$ cat src/rtl/sine_period_analyzer.sv
// Measures period and amplitude of an offset-binary sine stream by detecting
// rising midscale crossings with hysteresis, and flags frequency lock.
module sine_period_analyzer #(
    parameter int DW   = 8,
    parameter int MID  = 128,
    parameter int HYST = 4,
    parameter int PW   = 16
) (
    input  logic          clk,
    input  logic          rst,
    input  logic          sample_valid,
    input  logic [DW-1:0] sample,
    output logic [PW-1:0] period_out,
    output logic [DW-1:0] max_out,
    output logic [DW-1:0] min_out,
    output logic [DW-1:0] pk2pk_out,
    output logic          meas_valid,
    output logic          lock,
    output logic          ovf
);

    typedef enum logic [1:0] {
        S_INIT_LOW  = 2'd0,
        S_INIT_RISE = 2'd1,
        S_HIGH      = 2'd2,
        S_LOW       = 2'd3
    } state_t;

    localparam logic [DW:0]   HI_TH   = (DW+1)'(MID + HYST);
    localparam logic [DW:0]   LO_TH   = (DW+1)'(MID - HYST);
    localparam logic [PW-1:0] CNT_MAX = {PW{1'b1}};
    localparam logic [PW-1:0] CNT_ONE = {{(PW-1){1'b0}}, 1'b1};

    state_t        state_q;
    logic [PW-1:0] cnt_q;
    logic [DW-1:0] cur_min_q;
    logic [DW-1:0] cur_max_q;
    logic [PW-1:0] prev_period_q;
    logic          prev_vld_q;
    logic [PW-1:0] period_q;
    logic [DW-1:0] max_q;
    logic [DW-1:0] min_q;
    logic [DW-1:0] pk2pk_q;
    logic          meas_valid_q;
    logic          lock_q;
    logic          ovf_q;

    logic          is_hi_s;
    logic          is_lo_s;
    logic          crossing_s;
    logic [DW-1:0] min_d;
    logic [DW-1:0] max_d;

    // Threshold decode and running min/max candidates for the current sample
    always_comb begin
        is_hi_s    = ({1'b0, sample} >= HI_TH);
        is_lo_s    = ({1'b0, sample} <  LO_TH);
        crossing_s = (state_q == S_LOW) && is_hi_s;
        if (sample < cur_min_q) begin
            min_d = sample;
        end else begin
            min_d = cur_min_q;
        end
        if (sample > cur_max_q) begin
            max_d = sample;
        end else begin
            max_d = cur_max_q;
        end
    end

    // Crossing FSM, period/amplitude tracking and registered measurement outputs
    always_ff @(posedge clk or posedge rst) begin
        if (rst) begin
            state_q       <= S_INIT_LOW;
            cnt_q         <= '0;
            cur_min_q     <= '0;
            cur_max_q     <= '0;
            prev_period_q <= '0;
            prev_vld_q    <= 1'b0;
            period_q      <= '0;
            max_q         <= '0;
            min_q         <= '0;
            pk2pk_q       <= '0;
            meas_valid_q  <= 1'b0;
            lock_q        <= 1'b0;
            ovf_q         <= 1'b0;
        end else begin
            meas_valid_q <= 1'b0;
            ovf_q        <= 1'b0;
            if (sample_valid) begin
                case (state_q)
                    S_INIT_LOW: begin
                        if (is_lo_s) begin
                            state_q <= S_INIT_RISE;
                        end
                    end
                    S_INIT_RISE: begin
                        if (is_hi_s) begin
                            cnt_q     <= CNT_ONE;
                            cur_min_q <= sample;
                            cur_max_q <= sample;
                            state_q   <= S_HIGH;
                        end
                    end
                    S_HIGH, S_LOW: begin
                        if (crossing_s) begin
                            period_q      <= cnt_q;
                            min_q         <= cur_min_q;
                            max_q         <= cur_max_q;
                            pk2pk_q       <= cur_max_q - cur_min_q;
                            meas_valid_q  <= 1'b1;
                            lock_q        <= prev_vld_q && (cnt_q == prev_period_q);
                            prev_period_q <= cnt_q;
                            prev_vld_q    <= 1'b1;
                            cnt_q         <= CNT_ONE;
                            cur_min_q     <= sample;
                            cur_max_q     <= sample;
                            state_q       <= S_HIGH;
                        end else if (cnt_q == CNT_MAX) begin
                            // Period too long to measure: drop lock and resynchronise
                            ovf_q      <= 1'b1;
                            lock_q     <= 1'b0;
                            prev_vld_q <= 1'b0;
                            state_q    <= S_INIT_LOW;
                        end else begin
                            cnt_q     <= cnt_q + CNT_ONE;
                            cur_min_q <= min_d;
                            cur_max_q <= max_d;
                            if ((state_q == S_HIGH) && is_lo_s) begin
                                state_q <= S_LOW;
                            end
                        end
                    end
                    default: begin
                        state_q <= S_INIT_LOW;
                    end
                endcase
            end
        end
    end

    assign period_out = period_q;
    assign max_out    = max_q;
    assign min_out    = min_q;
    assign pk2pk_out  = pk2pk_q;
    assign meas_valid = meas_valid_q;
    assign lock       = lock_q;
    assign ovf        = ovf_q;

endmodule

$ cat config.mk
export PLATFORM = asap7
export DESIGN_NAME = sine_period_analyzer
export DESIGN_NICKNAME = d
export VERILOG_FILES = /design/src/rtl/sine_period_analyzer.sv
export SDC_FILE = /design/constraint.sdc
export NUM_CORES = 1
export LEC_CHECK = 0
export ABC_AREA = 1
export BUFFER_PORTS_ARGS = -buffer_cell BUFx2_ASAP7_75t_R
export CORE_ASPECT_RATIO = 1.5
export CORE_MARGIN = 1.2
export CORE_UTILIZATION = 40
export CORNER = TC
export CTS_CLUSTER_DIAMETER = 15
export CTS_CLUSTER_SIZE = 12
export DETAILED_ROUTE_END_ITERATION = 6
export MAX_ROUTING_LAYER = M5
export SETUP_SLACK_MARGIN = 50.0
export SKIP_CTS_REPAIR_TIMING = 1
export SLEW_MARGIN = 15
export SYNTH_ARGS = -nofsm -noshare
export SYNTH_HDL_FRONTEND = slang
export SYNTH_SLANG_ARGS = --single-unit
$ cat constraint.sdc
# times in ps, capacitances in fF
create_clock -name clk -period 360 [get_ports clk]
set_input_delay 72 -clock clk [delete_from_list [all_inputs] [get_ports clk]]
set_output_delay 72 -clock clk [all_outputs]
set_load 1 [all_outputs]
Word level (Yosys, flattened, before mapping)
Index checks and enable logic that the tools add are counted.
{"block": "word_totals", "out_inout_bits": 43, "wordCells": 71, "in_bits": 11, "ff_bits": 78}
{"block": "op_classes", "reduce_logical": 13, "magnitude_cmp": 4, "eq_ne": 11, "mux": 29, "n_addsub": 2}
{"operator": "two-way mux 8 bit", "n": 7}
{"operator": "two-way mux 16 bit", "n": 3}
{"operator": "case mux 16 bit (2 select lines)", "n": 1}
{"operator": "case mux 8 bit (2 select lines)", "n": 2}
{"operator": "adder 16 x 1 -> 16 bit, second input constant", "n": 1}
{"operator": "equality test 16 bit", "n": 1}
{"operator": "equality test 16 bit, second input constant", "n": 1}
{"operator": "two-way mux 1 bit", "n": 10}
{"operator": "two-way mux 2 bit", "n": 5}
{"operator": "AND reduction 5 bit", "n": 2}
{"operator": "inequality test 3 bit, second input constant", "n": 3}
{"operator": "greater-or-equal comparator 8 bit, second input constant", "n": 1}
{"operator": "> comparator 8 bit", "n": 1}
{"operator": "less-than comparator 8 x 7 -> 1 bit, second input constant", "n": 1}
{"operator": "less-than comparator 8 bit", "n": 1}
{"operator": "AND reduction 4 bit", "n": 2}
{"operator": "subtractor 8 bit", "n": 1}
{"operator": "case mux 2 bit (3 select lines)", "n": 1}
{"operator": "AND reduction 3 bit", "n": 2}
{"operator": "equality test 2 bit, second input constant", "n": 2}
{"operator": "inequality test 2 bit, second input constant", "n": 2}
{"operator": "inequality test 4 bit, second input constant", "n": 1}
{"operator": "nonzero test 2 bit", "n": 2}
{"operator": "logical AND 1 bit", "n": 3}
{"operator": "3 further kinds", "n": 3}

Longest topological paths before layout
Gate-level depths: netlist of run 1.
{"block": "logic_depth", "word_depth": 6, "mapped_depth": 11}

Worst setup path before layout of run 1
Ideal clock, no wire load.
{"block": "synth_path", "kind": "flip-flop to flip-flop", "startpoint": "reg cur_max_q[0]", "endpoint": "reg pk2pk_q[6] (netlist: pk2pk_out[6])", "setup_slack_ps": -0.9, "setup_time_ps": 19.3, "required_ps": 340.7, "t_arrival_ps": 341.6, "path_stages_with_launch": 12, "cell_sequence": "DFFASRHQNx1 -> INVx1 -> NOR2x1 -> FAx1 -> INVx1 -> FAx1 -> INVx1 -> FAx1 -> NAND3x1 -> AO22x1 -> XOR2x2 -> AO21x1"}
{"block": "synth_between", "elab_chain_cells": 1}
{"item": "start, declared", "line": "37", "rtl": "logic [DW-1:0] cur_max_q;"}
{"item": "start signal, assigned", "line": "101", "rtl": "cur_max_q <= sample;"}
{"item": "start signal, assigned", "line": "117", "rtl": "cur_max_q <= sample;"}
{"item": "start signal, assigned", "line": "128", "rtl": "cur_max_q <= max_d;"}
{"item": "subtractor 8 bit", "line": "110", "rtl": "pk2pk_q <= cur_max_q - cur_min_q;"}
{"item": "end signal, assigned", "line": "110"}
{"item": "end, declared", "line": "43", "rtl": "logic [DW-1:0] pk2pk_q;"}
Every way passes these cells.
A chain may end at the register's enable or synchronous reset.

Worst setup path after layout of run 1
Same ends and word-level chain as after synthesis.

==> results of run 1 <==
[power groups by stage]
stage	registers, mW	logic (mW)	clock network (mW)
after floorplan	0.384	0.613	0
after global placement	0.397	0.720	0
after detailed placement	0.398	0.727	0
after CTS	0.391	0.729	0.173
after global routing	0.395	0.800	0.180
final	0.389	0.756	0.169
[kinds of logic after synthesis]
group / count (synthesis) / synth area share (%)
xor gates and xnor gates: 35 / 7.46
DFF: 78 / 39.3
adders and majority gates: 8 / 1.69
other: 1 / 0.0582
and+or+nand+nor: 184 / 23.6
buffers and inverters: 130 / 10.4
AOI/OAI and AO/OA: 123 / 17.5
[stage by stage]
step	total power, mW	worst slack (ps)	cell area, um^2	hold slack (ps)
2_1_floorplan	0.997	6.20	78.6	60.0
3_3_place_gp	1.12	12.4	85.2	67.1
3_5_place_dp	1.13	10.0	85.2	69.0
4_1_cts	1.29	4.73	86.9	26.3
5_1_grt	1.37	-4.57	88.9	23.4
6_report	1.31	6.43	88.9	28.2
[critical path, delay by kind of cell, from the launching register on]
| kind | cells | cell delay, ps |
|---|---|---|
| buffers and inverters | 3 | 61 |
| AND/OR/NAND/NOR | 2 | 33 |
| AO/OA/AOI/OAI | 2 | 47 |
| adder cells (fa/ha/maj) | 3 | 96 |
| XOR/XNOR | 1 | 33 |
| flip-flops | 1 | 67 |
[synth_stat cells, drive strengths merged]
cell,n
AND2,17
AND3,8
AND4,2
AND5,1
AO21,45
AO22,3
AOI21,14
AOI211,1
AOI22,3
BUF,35
DFFASRHQN,78
FA,3
INV,95
MAJ,5
NAND2,64
NAND3,7
NOR2,74
NOR3,2
OA21,6
OAI21,51
OR3,7
OR4,2
TIEHI,1
XNOR2,12
XOR2,23
[layer usage]
layer | up-vias | GRT usage, %
M1 | 1943 | -
M6 | 0 | -
M7 | - | -
M5 | 0 | 2.30
M4 | 41 | 1.85
M2 | 2786 | 13.6
M3 | 153 | 16.7
[worst max path at each step]
stage                            start      endpoint  slack (ps)
after floorplan           cur_max_q[0]  pk2pk_out[6]           6
after global placement    cur_max_q[0]  pk2pk_out[6]          12
after detailed placement  cur_max_q[0]  pk2pk_out[6]          10
after CTS                 cur_max_q[0]  pk2pk_out[6]           5
after global routing      cur_max_q[0]  pk2pk_out[6]          -5
final                     cur_max_q[0]  pk2pk_out[6]           6
[registers in the layout, indices dropped and copies added (netlist names)]
signal / flops
cur_min_q: 8
lock: 1
pk2pk_out: 8
min_out: 8
period_out: 16
state_q: 2
cnt_q: 16
max_out: 8
ovf: 1
cur_max_q: 8
meas_valid: 1
prev_vld_q: 1
[layout make-up]
cell class	instances	area share [%]
clock buffer	12	1.54
clock inverter	4	0.394
inverter	95	4.79
multi-input combinational	350	42.6
sequential	78	33.3
tap	122	4.00
tie	78	3.84
timing repair buffer	101	9.62
==> flow_summary_export.csv, run 1 <==
group,metric,value,unit
routing,finalWirelength,1450,um
sta,finalSetupViolations,0,
clocking,cts_max_level,3,
layout,fin_util,48.5,%
worst_hold_path,hold_path_depth,2,
yosys,avgSynthCellArea,0.135,um^2
placed_design,dp_hpwl,1150,um
routing,dr.max_layer_used,"M5",
layout,nets,727,
yosys,netlist_instances,559,
grt,grt.total_usage,9.33,%
worst_setup_path,ff2ff_setup_slack,6,ps
yosys,synth-seq-cells,78,
sta,tns,0,ps
sta,finalCriticalPeriod,354,ps
worst_setup_path,crit_path_frequent_cell,"FAx1",
floorplan,start_util,41.1,%
pwr,p_leak,63.3,nW
clocking,cts.sinks,78,
pwr,vdd_drop_max,6.13,mV
layout,multi_input_area,37.8,um^2
clocking,clkTransAtPathRegs,26,ps
placed_design,placedCellCount,805,
routing,wl_m4,74,um
sta,worstMarginPinSlew,148,ps
sta,finalHoldViolCount,0,
pwr,p_int,754,uW
clocking,clk_latency,65,ps
yosys,synth_top_area_share,39.3,%
floorplan,ioPinCount,54,
grt,grt_pass1_wl,2350,um
placed_design,port_buffers,53,
sta,rsz0062_at_grt,"yes",
yosys,synth.area.top_cells,"DFFASRHQNx1 (39%), NOR2x1 (7.9%), OAI21x1 (7.9%), NAND2x1 (6.3%), INVx1 (5.3%)",
floorplan,rows,61,
layout,fillers,990,
layout,regArea,29.6,um^2
floorplan,die_w,13.6,um
pwr,p_per_area,14800,nW/um^2
routing,drt-m2-wl,487,um
clocking,numCtsBuffers,9,
worst_setup_path,reg2reg_from,"cur_max_q[0]",
routing,wl_m3,838,um
worst_setup_path,slowest_delay,67,ps
routing,route.detailed.drc,0,
clocking,tritoncts,"built",
worst_setup_path,path_cells,"INVx2 -> NOR2x1 -> FAx1 -> INVx1 -> FAx1 -> INVx1 -> FAx1 -> NAND3x1 -> AO22x1 -> XOR2x2 -> AO21x1",
run,max-cap-violations,0,
routing,drt-initial-drc-count,103,
pwr,p_sw,559,uW
yosys,ys_warn_count,1,
floorplan,dieArea,261,um^2
worst_setup_path,cp-end-kind,"flip-flop",
sta,slew_headroom,53.6,%
pwr,clockPowerShare,12.9,%
floorplan,coreArea,183,um^2
layout,diodes,0,
worst_setup_path,cp.required,408,ps
routing,viasPerCell,5.86,
routing,first_pass_iters,4,
worst_setup_path,arrival,401,ps
pwr,power.share.combinational,57.5,%
sta,fmax,2830,MHz
layout,stdcell_count,840,
yosys,yosys.area.top_type,"DFFASRHQNx1",
sta,slew_violations,0,
grt,grt_pass1_vias,4799,
placed_design,routabilityCongestion,0.597,
layout,drive_above_1_share,28.1,%
pwr,power_frac_seq,29.6,%
worst_setup_path,regToRegEndpoint,"pk2pk_out[6]",
clocking,root_buffer,"BUFx4",
clocking,cts.path.max_buffers,2,
layout,synthToLayoutAreaGrowth,18.2,%
worst_setup_path,crit_path_max_fanout,2,
worst_setup_path,startpoint_type,"flip-flop",
layout,layout_commonest_cell,"INVx1",
worst_setup_path,worstRegToRegCells,11,
yosys,syn_area,75.2,um^2
grt,grt_max_degree,79,
worst_hold_path,hold_start,"sample_valid",
worst_hold_path,hold_path_end,"ovf",
yosys,synth.distinct_cells,32,
worst_setup_path,slowest_stage,"DFFASRHQNx1",
pwr,swShare,42.6,%
worst_setup_path,critPathKind,"flip-flop to flip-flop",
grt,grt_overflow,0,
layout,final_cell_mix,"INVx1 (90), DFFASRHQNx1 (78), TIEHIx1 (78), NOR2x1 (68), BUFx2 (54)",
status,status,"finished, final reports clean",
worst_hold_path,worstHoldPathType,"input port to flip-flop",
sta,fin_worst_skew,4.68,ps
floorplan,die_h,19.2,um
sta,finalCritPeriodShare,98.2,%
routing,drtAntennaViolNets,0,
routing,routedWlPerCell,1.73,um
routing,vias,4923,
yosys,yosysSeqAreaShare,39.3,%
Power figures use the tool's default switching activity.
==> inputs of run 2 (changes only) <==
--- a/config.mk
+++ b/config.mk
@@ -5,7 +5,7 @@
 export SDC_FILE = /design/constraint.sdc
 export NUM_CORES = 1
 export LEC_CHECK = 0
-export ABC_AREA = 1
+export ABC_AREA = 0
 export BUFFER_PORTS_ARGS = -buffer_cell BUFx2_ASAP7_75t_R
 export CORE_ASPECT_RATIO = 1.5
 export CORE_MARGIN = 1.2
==> flow_summary_export.csv, run 2 <==
group,metric,value,unit
status,status,"finished, final reports clean",
yosys,synth-seq-cells,78,
pwr,power.share.combinational,52.0,%
clocking,numCtsBuffers,9,
yosys,netlist_instances,442,
yosys,synth.distinct_cells,42,
yosys,netlist_top_cells_count,"DFFASRHQNx1 (78), INVx1 (67), OA21x2 (50), NAND2x1 (34), XOR2x2 (32)",
yosys,ys_async_sr_fraction,100,%
yosys,synth.most_common_cell,"DFFASRHQNx1",
routing,vias,4339,
yosys,synth.area.top_cells,"DFFASRHQNx1 (45%), XOR2x2 (7.9%), OA21x2 (7.8%), NAND2x1 (4.6%), INVx1 (4.5%)",
sta,finalCritPeriodShare,94.0,%
layout,multi_input_area,30.4,um^2
clocking,clkTransAtPathRegs,29,ps
layout,regArea,29.6,um^2
sta,slew_headroom,60.3,%
worst_setup_path,worstRegToRegCells,11,
grt,grt_pass1_vias,4187,
worst_hold_path,worstHoldPathType,"input port to async pin",
floorplan,start_util,41.0,%
yosys,avgSynthCellArea,0.148,um^2
pwr,clockPowerShare,13.3,%
placed_design,port_buffers,53,
layout,nets,620,
pwr,fin_total_pwr,1.27,mW
clocking,tritoncts,"built",
pwr,p_per_area,15900,nW/um^2
sta,slew_violations,0,
layout,final_cell_mix,"DFFASRHQNx1 (78), TIEHIx1 (78), INVx1 (65), BUFx2 (54), OA21x2 (50)",
sta,finalCriticalPeriod,339,ps
pwr,p_int,815,uW
worst_setup_path,crit_start,"cur_min_q[0]",
grt,use_m3,16.7,%
routing,drtAntennaViolNets,0,
pwr,p_sw,456,uW
yosys,ys_warn_count,1,
worst_setup_path,critPathKind,"flip-flop to flip-flop",
layout,stdcell_count,725,
sta,finalHoldViolCount,0,
routing,drt-initial-drc-count,56,
clocking,clk_latency,65,ps
pwr,swShare,35.9,%
grt,grt_overflow,0,
floorplan,ioPinCount,54,
clocking,cts.sinks,78,
routing,first_pass_iters,4,
sta,fmax,2950,MHz
yosys,yosys.area.top_type,"DFFASRHQNx1",
grt,grt_max_degree,38,
floorplan,dieArea,232,um^2
placed_design,routabilityCongestion,0.578,
placed_design,dp_hpwl,1020,um
sta,layout_setup_ws,21.5,ps
routing,routedWlPerCell,1.87,um
floorplan,rows,57,
yosys,synth_top_area_share,45.2,%
worst_setup_path,startpoint_type,"flip-flop",
sta,worstMarginPinSlew,127,ps
worst_setup_path,cp.required,410,ps
routing,finalWirelength,1360,um
floorplan,die_h,18.1,um
run,max-cap-violations,0,
layout,fillers,873,
grt,grt_pass1_wl,2130,um
yosys,ys.flop_type,"DFFASRHQNx1",
layout,synthToLayoutAreaGrowth,22.6,%
pwr,p_leak,55.7,nW
worst_setup_path,crit_path_max_fanout,2,
placed_design,placedCellCount,691,
yosys,yosysSeqAreaShare,45.2,%
layout,diodes,0,
worst_setup_path,reg2reg_from,"cur_min_q[0]",
pwr,vdd_drop_max,5.23,mV
clocking,cts_max_level,3,
layout,drive_above_1_share,42.4,%
layout,fin_util,50.2,%
floorplan,die_w,12.8,um
grt,grtUsagem2,13.7,%
grt,grt-busiest-layer,"M3",
sta,tns,0,ps
floorplan,coreArea,160,um^2
clocking,cts.path.max_buffers,2,
grt,grt.total_usage,9.38,%
worst_setup_path,arrival,388,ps
placed_design,dp_slack,18.7,ps
sta,fin_worst_skew,4.10,ps
grt,use_m4,1.54,%
worst_setup_path,cp-end-kind,"flip-flop",
pwr,power_frac_seq,34.8,%
sta,finalSetupViolations,0,
routing,viasPerCell,5.98,
clocking,root_buffer,"BUFx4",
yosys,syn_area,65.4,um^2
routing,route.detailed.drc,0,
sta,rsz0062_at_grt,"yes",
-- run 2: cell types whose count changed in the layout (fill, tap and decap cells not counted), sizes merged, moves of 13 or more --
cell,change
AO21,-13
OAI21,-35
INV,-27
NAND2,-30
NOR2,-70
OA21,+44
-- run 2: path summary, 6_finish.rpt --
kind / endpoint / slack (ps)
min reg2reg: prev_vld_q / 55
min in group clk: cur_min_q[0] / 35
min: meas_valid / 30
max reg2reg: pk2pk_out[6] / 21
max in group asynchronous: cur_min_q[2] / 229
max: pk2pk_out[6] / 21
-- run 2: area by class of cell --
class / instances / area share (%)
clock buffer: 11 / 1.49
clock inverter: 5 / 0.873
inverter: 68 / 3.78
multi-input combinational: 267 / 37.9
sequential: 78 / 36.9
tap: 114 / 4.15
tie: 78 / 4.26
timing repair buffer: 104 / 10.6
-- run 2: power groups by stage --
stage / clock network, mW / logic (mW) / registers (mW)
finish: 0.169 / 0.660 / 0.442
CTS: 0.171 / 0.648 / 0.444
global route: 0.178 / 0.694 / 0.449
floorplan: 0 / 0.526 / 0.439
detailed placement: 0 / 0.645 / 0.452
global placement: 0 / 0.640 / 0.450
-- run 2: through the flow --
step	hold WS, ps	area, um^2
after detailed placement	56.4	76.5
after floorplan	54.3	69.5
final	29.7	80.1
after global placement	56.2	76.5
after global routing	31.9	80.1
after CTS	29.9	78.4
-- run 2: critical path: stages, from the launching register on --
cell and delay (ps):
DFFASRHQNx1 66, INVx1 16, AND2x2 24, FAx1 16, INVx1 18, FAx1 19, INVx1 24, FAx1 26
MAJx2 37, MAJx2 28, XNOR2x2 29, OA21x2 20
-- run 2: kinds of logic after synthesis --
group                      after synthesis  share of synthesized area, %
adders and majority gates                9                          2.14
AOI/OAI and AO/OA                      119                          19.6
buffers and inverters                   97                          8.52
other                                    1                        0.0669
and+or+nand+nor                         96                          14.1
DFF                                     78                          45.2
xor gates and xnor gates                42                          10.3
-- run 2: per-layer routing --
metal / up-vias / wire length [um]
M5: 0 / 53
M1: 1689 / -
M2: 2467 / 464
M4: 41 / 60
M7: - / 0
M3: 142 / 780
M6: 0 / 0
==> inputs of run 3 (changes only) <==
--- a/config.mk
+++ b/config.mk
@@ -8,13 +8,13 @@
 export ABC_AREA = 0
 export BUFFER_PORTS_ARGS = -buffer_cell BUFx2_ASAP7_75t_R
 export CORE_ASPECT_RATIO = 1.5
-export CORE_MARGIN = 1.2
-export CORE_UTILIZATION = 40
+export CORE_UTILIZATION = 54
 export CORNER = TC
 export CTS_CLUSTER_DIAMETER = 15
 export CTS_CLUSTER_SIZE = 12
 export DETAILED_ROUTE_END_ITERATION = 6
 export MAX_ROUTING_LAYER = M5
+export PLACE_DENSITY = 0.79
 export SETUP_SLACK_MARGIN = 50.0
 export SKIP_CTS_REPAIR_TIMING = 1
 export SLEW_MARGIN = 15
==> flow_summary_export.csv, run 3 (same netlist as run 2, synthesis figures left out) <==
group,metric,value,unit
status,status,"finished, final reports clean",
pwr,power.share.combinational,52.8,%
sta,slew_headroom,59.0,%
layout,fin_util,67.2,%
sta,finalCritPeriodShare,93.8,%
worst_hold_path,worstHoldPathType,"input port to async pin",
layout,fin_area,79.2,um^2
grt,grt_max_degree,50,
layout,regArea,29.6,um^2
routing,routedWlPerCell,1.82,um
layout,multi_input_area,30.5,um^2
floorplan,start_util,55.4,%
sta,tns,0,ps
worst_setup_path,critPathKind,"flip-flop to flip-flop",
clocking,cts_max_level,3,
pwr,p_sw,433,uW
placed_design,dpl_cell_area,76.1,um^2
layout,synthToLayoutAreaGrowth,21.2,%
worst_setup_path,startpoint_type,"flip-flop",
floorplan,dieArea,170,um^2
sta,finalSetupViolations,0,
clocking,clkTransAtPathRegs,22,ps
floorplan,ioPinCount,54,
placed_design,routabilityCongestion,0.610,
placed_design,dp_hpwl,971,um
sta,layout_setup_ws,22.2,ps
worst_setup_path,crit_path_max_fanout,2,
routing,wl_m4,100,um
layout,stdcell_count,707,
clocking,root_buffer,"BUFx4",
run,max-cap-violations,0,
worst_setup_path,cp-end-kind,"flip-flop",
layout,diodes,0,
sta,timing.hold.ws,35.6,ps
pwr,vdd_drop_max,4.03,mV
clocking,numCtsBuffers,9,
routing,route.detailed.drc,0,
pwr,p_leak,55.4,nW
pwr,power_frac_seq,35.4,%
grt,grt_pass1_vias,4169,
routing,drt-initial-drc-count,118,
sta,rsz0062_at_grt,"yes",
placed_design,placedCellCount,676,
floorplan,die_w,11.0,um
grt,grt.total_usage,11.8,%
layout,nets,620,
placed_design,port_buffers,53,
layout,drive_above_1_share,42.0,%
routing,drt-m2-wl,397,um
sta,worstMarginPinSlew,131,ps
floorplan,rows,49,
worst_setup_path,cp.required,405,ps
grt,grt_pass1_wl,1990,um
placed_design,dp_slack,25.4,ps
floorplan,die_h,15.5,um
sta,fmax,2960,MHz
sta,slew_violations,0,
routing,vias,4421,
pwr,clockPowerShare,11.7,%
worst_setup_path,arrival,383,ps
sta,finalCriticalPeriod,338,ps
routing,wl_m3,745,um
clocking,clk_latency,62,ps
layout,final_cell_mix,"DFFASRHQNx1 (78), TIEHIx1 (78), INVx1 (65), BUFx2 (56), OA21x2 (50)",
routing,finalWirelength,1290,um
sta,finalHoldViolCount,0,
clocking,tritoncts,"built",
pwr,swShare,34.8,%
pwr,p_per_area,15700,nW/um^2
grt,grt_overflow,0,
worst_setup_path,ff2ff_setup_slack,22,ps
routing,drtAntennaViolNets,0,
routing,first_pass_iters,4,
layout,fillers,603,
floorplan,coreArea,118,um^2
clocking,cts.path.max_buffers,2,
routing,viasPerCell,6.25,
pwr,p_int,813,uW
pwr,fin_total_pwr,1.25,mW
clocking,cts.sinks,78,
sta,fin_worst_skew,3.72,ps
-- run 3: cell types whose count changed in the layout (fill, tap and decap cells not counted) --
| cell | delta |
|---|---|
| NAND2x1 | +1 |
| BUFx4f | +1 |
| INVx5 | -1 |
| INVx4 | -1 |
| BUFx3 | -1 |
| BUFx10 | +1 |
| AND2x4 | +1 |
| INVx6 | -1 |
| BUFx2 | +2 |
| CKINVDCx5p33 | -1 |
| BUFx6f | -2 |
| NAND2x2 | -1 |
-- run 3: critical path: stages (launching register included) --
cell         delay [ps]
DFFASRHQNx1          63
INVx1                17
AND2x2               24
FAx1                 16
INVx1                18
FAx1                 19
INVx1                23
FAx1                 27
MAJx2                37
MAJx2                28
XNOR2x2              29
OA21x2               20
-- run 3: layer usage --
metal	vias to the layer above	global-route usage, %	share of wire (%)
M6	0	-	0
M3	237	20.7	58
M4	41	1.89	7.8
M1	1688	-	-
M5	0	2.93	3.3
M2	2455	18.0	31
M7	-	-	0
-- run 3: path summary, 6_finish.rpt --
check                        startpoint           end  cells after the start
max                        cur_min_q[0]  pk2pk_out[6]                     11
min                                 rst    min_out[1]                      2
max reg2reg                cur_min_q[0]  pk2pk_out[6]                     11
min reg2reg                  prev_vld_q    prev_vld_q                      1
max in group asynchronous           rst    prev_vld_q                      3
min in group clk              sample[0]  cur_min_q[0]                      3
-- run 3: power groups by stage --
stage / logic, mW / registers [mW] / clock network (mW)
floorplan: 0.526 / 0.439 / 0
global placement: 0.638 / 0.446 / 0
detailed placement: 0.646 / 0.449 / 0
CTS: 0.648 / 0.441 / 0.148
global route: 0.689 / 0.448 / 0.155
finish: 0.659 / 0.441 / 0.146
-- run 3: cell type report --
| class | instances | area share (%) |
|---|---|---|
| Timing Repair Buffer | 103 | 10.7 |
| Multi-Input combinational cell | 268 | 38.5 |
| Inverter | 68 | 3.83 |
| Clock buffer | 13 | 1.69 |
| Tap cell | 98 | 3.61 |
| Clock inverter | 1 | 0.0920 |
| Sequential cell | 78 | 37.3 |
| Tie cell | 78 | 4.31 |
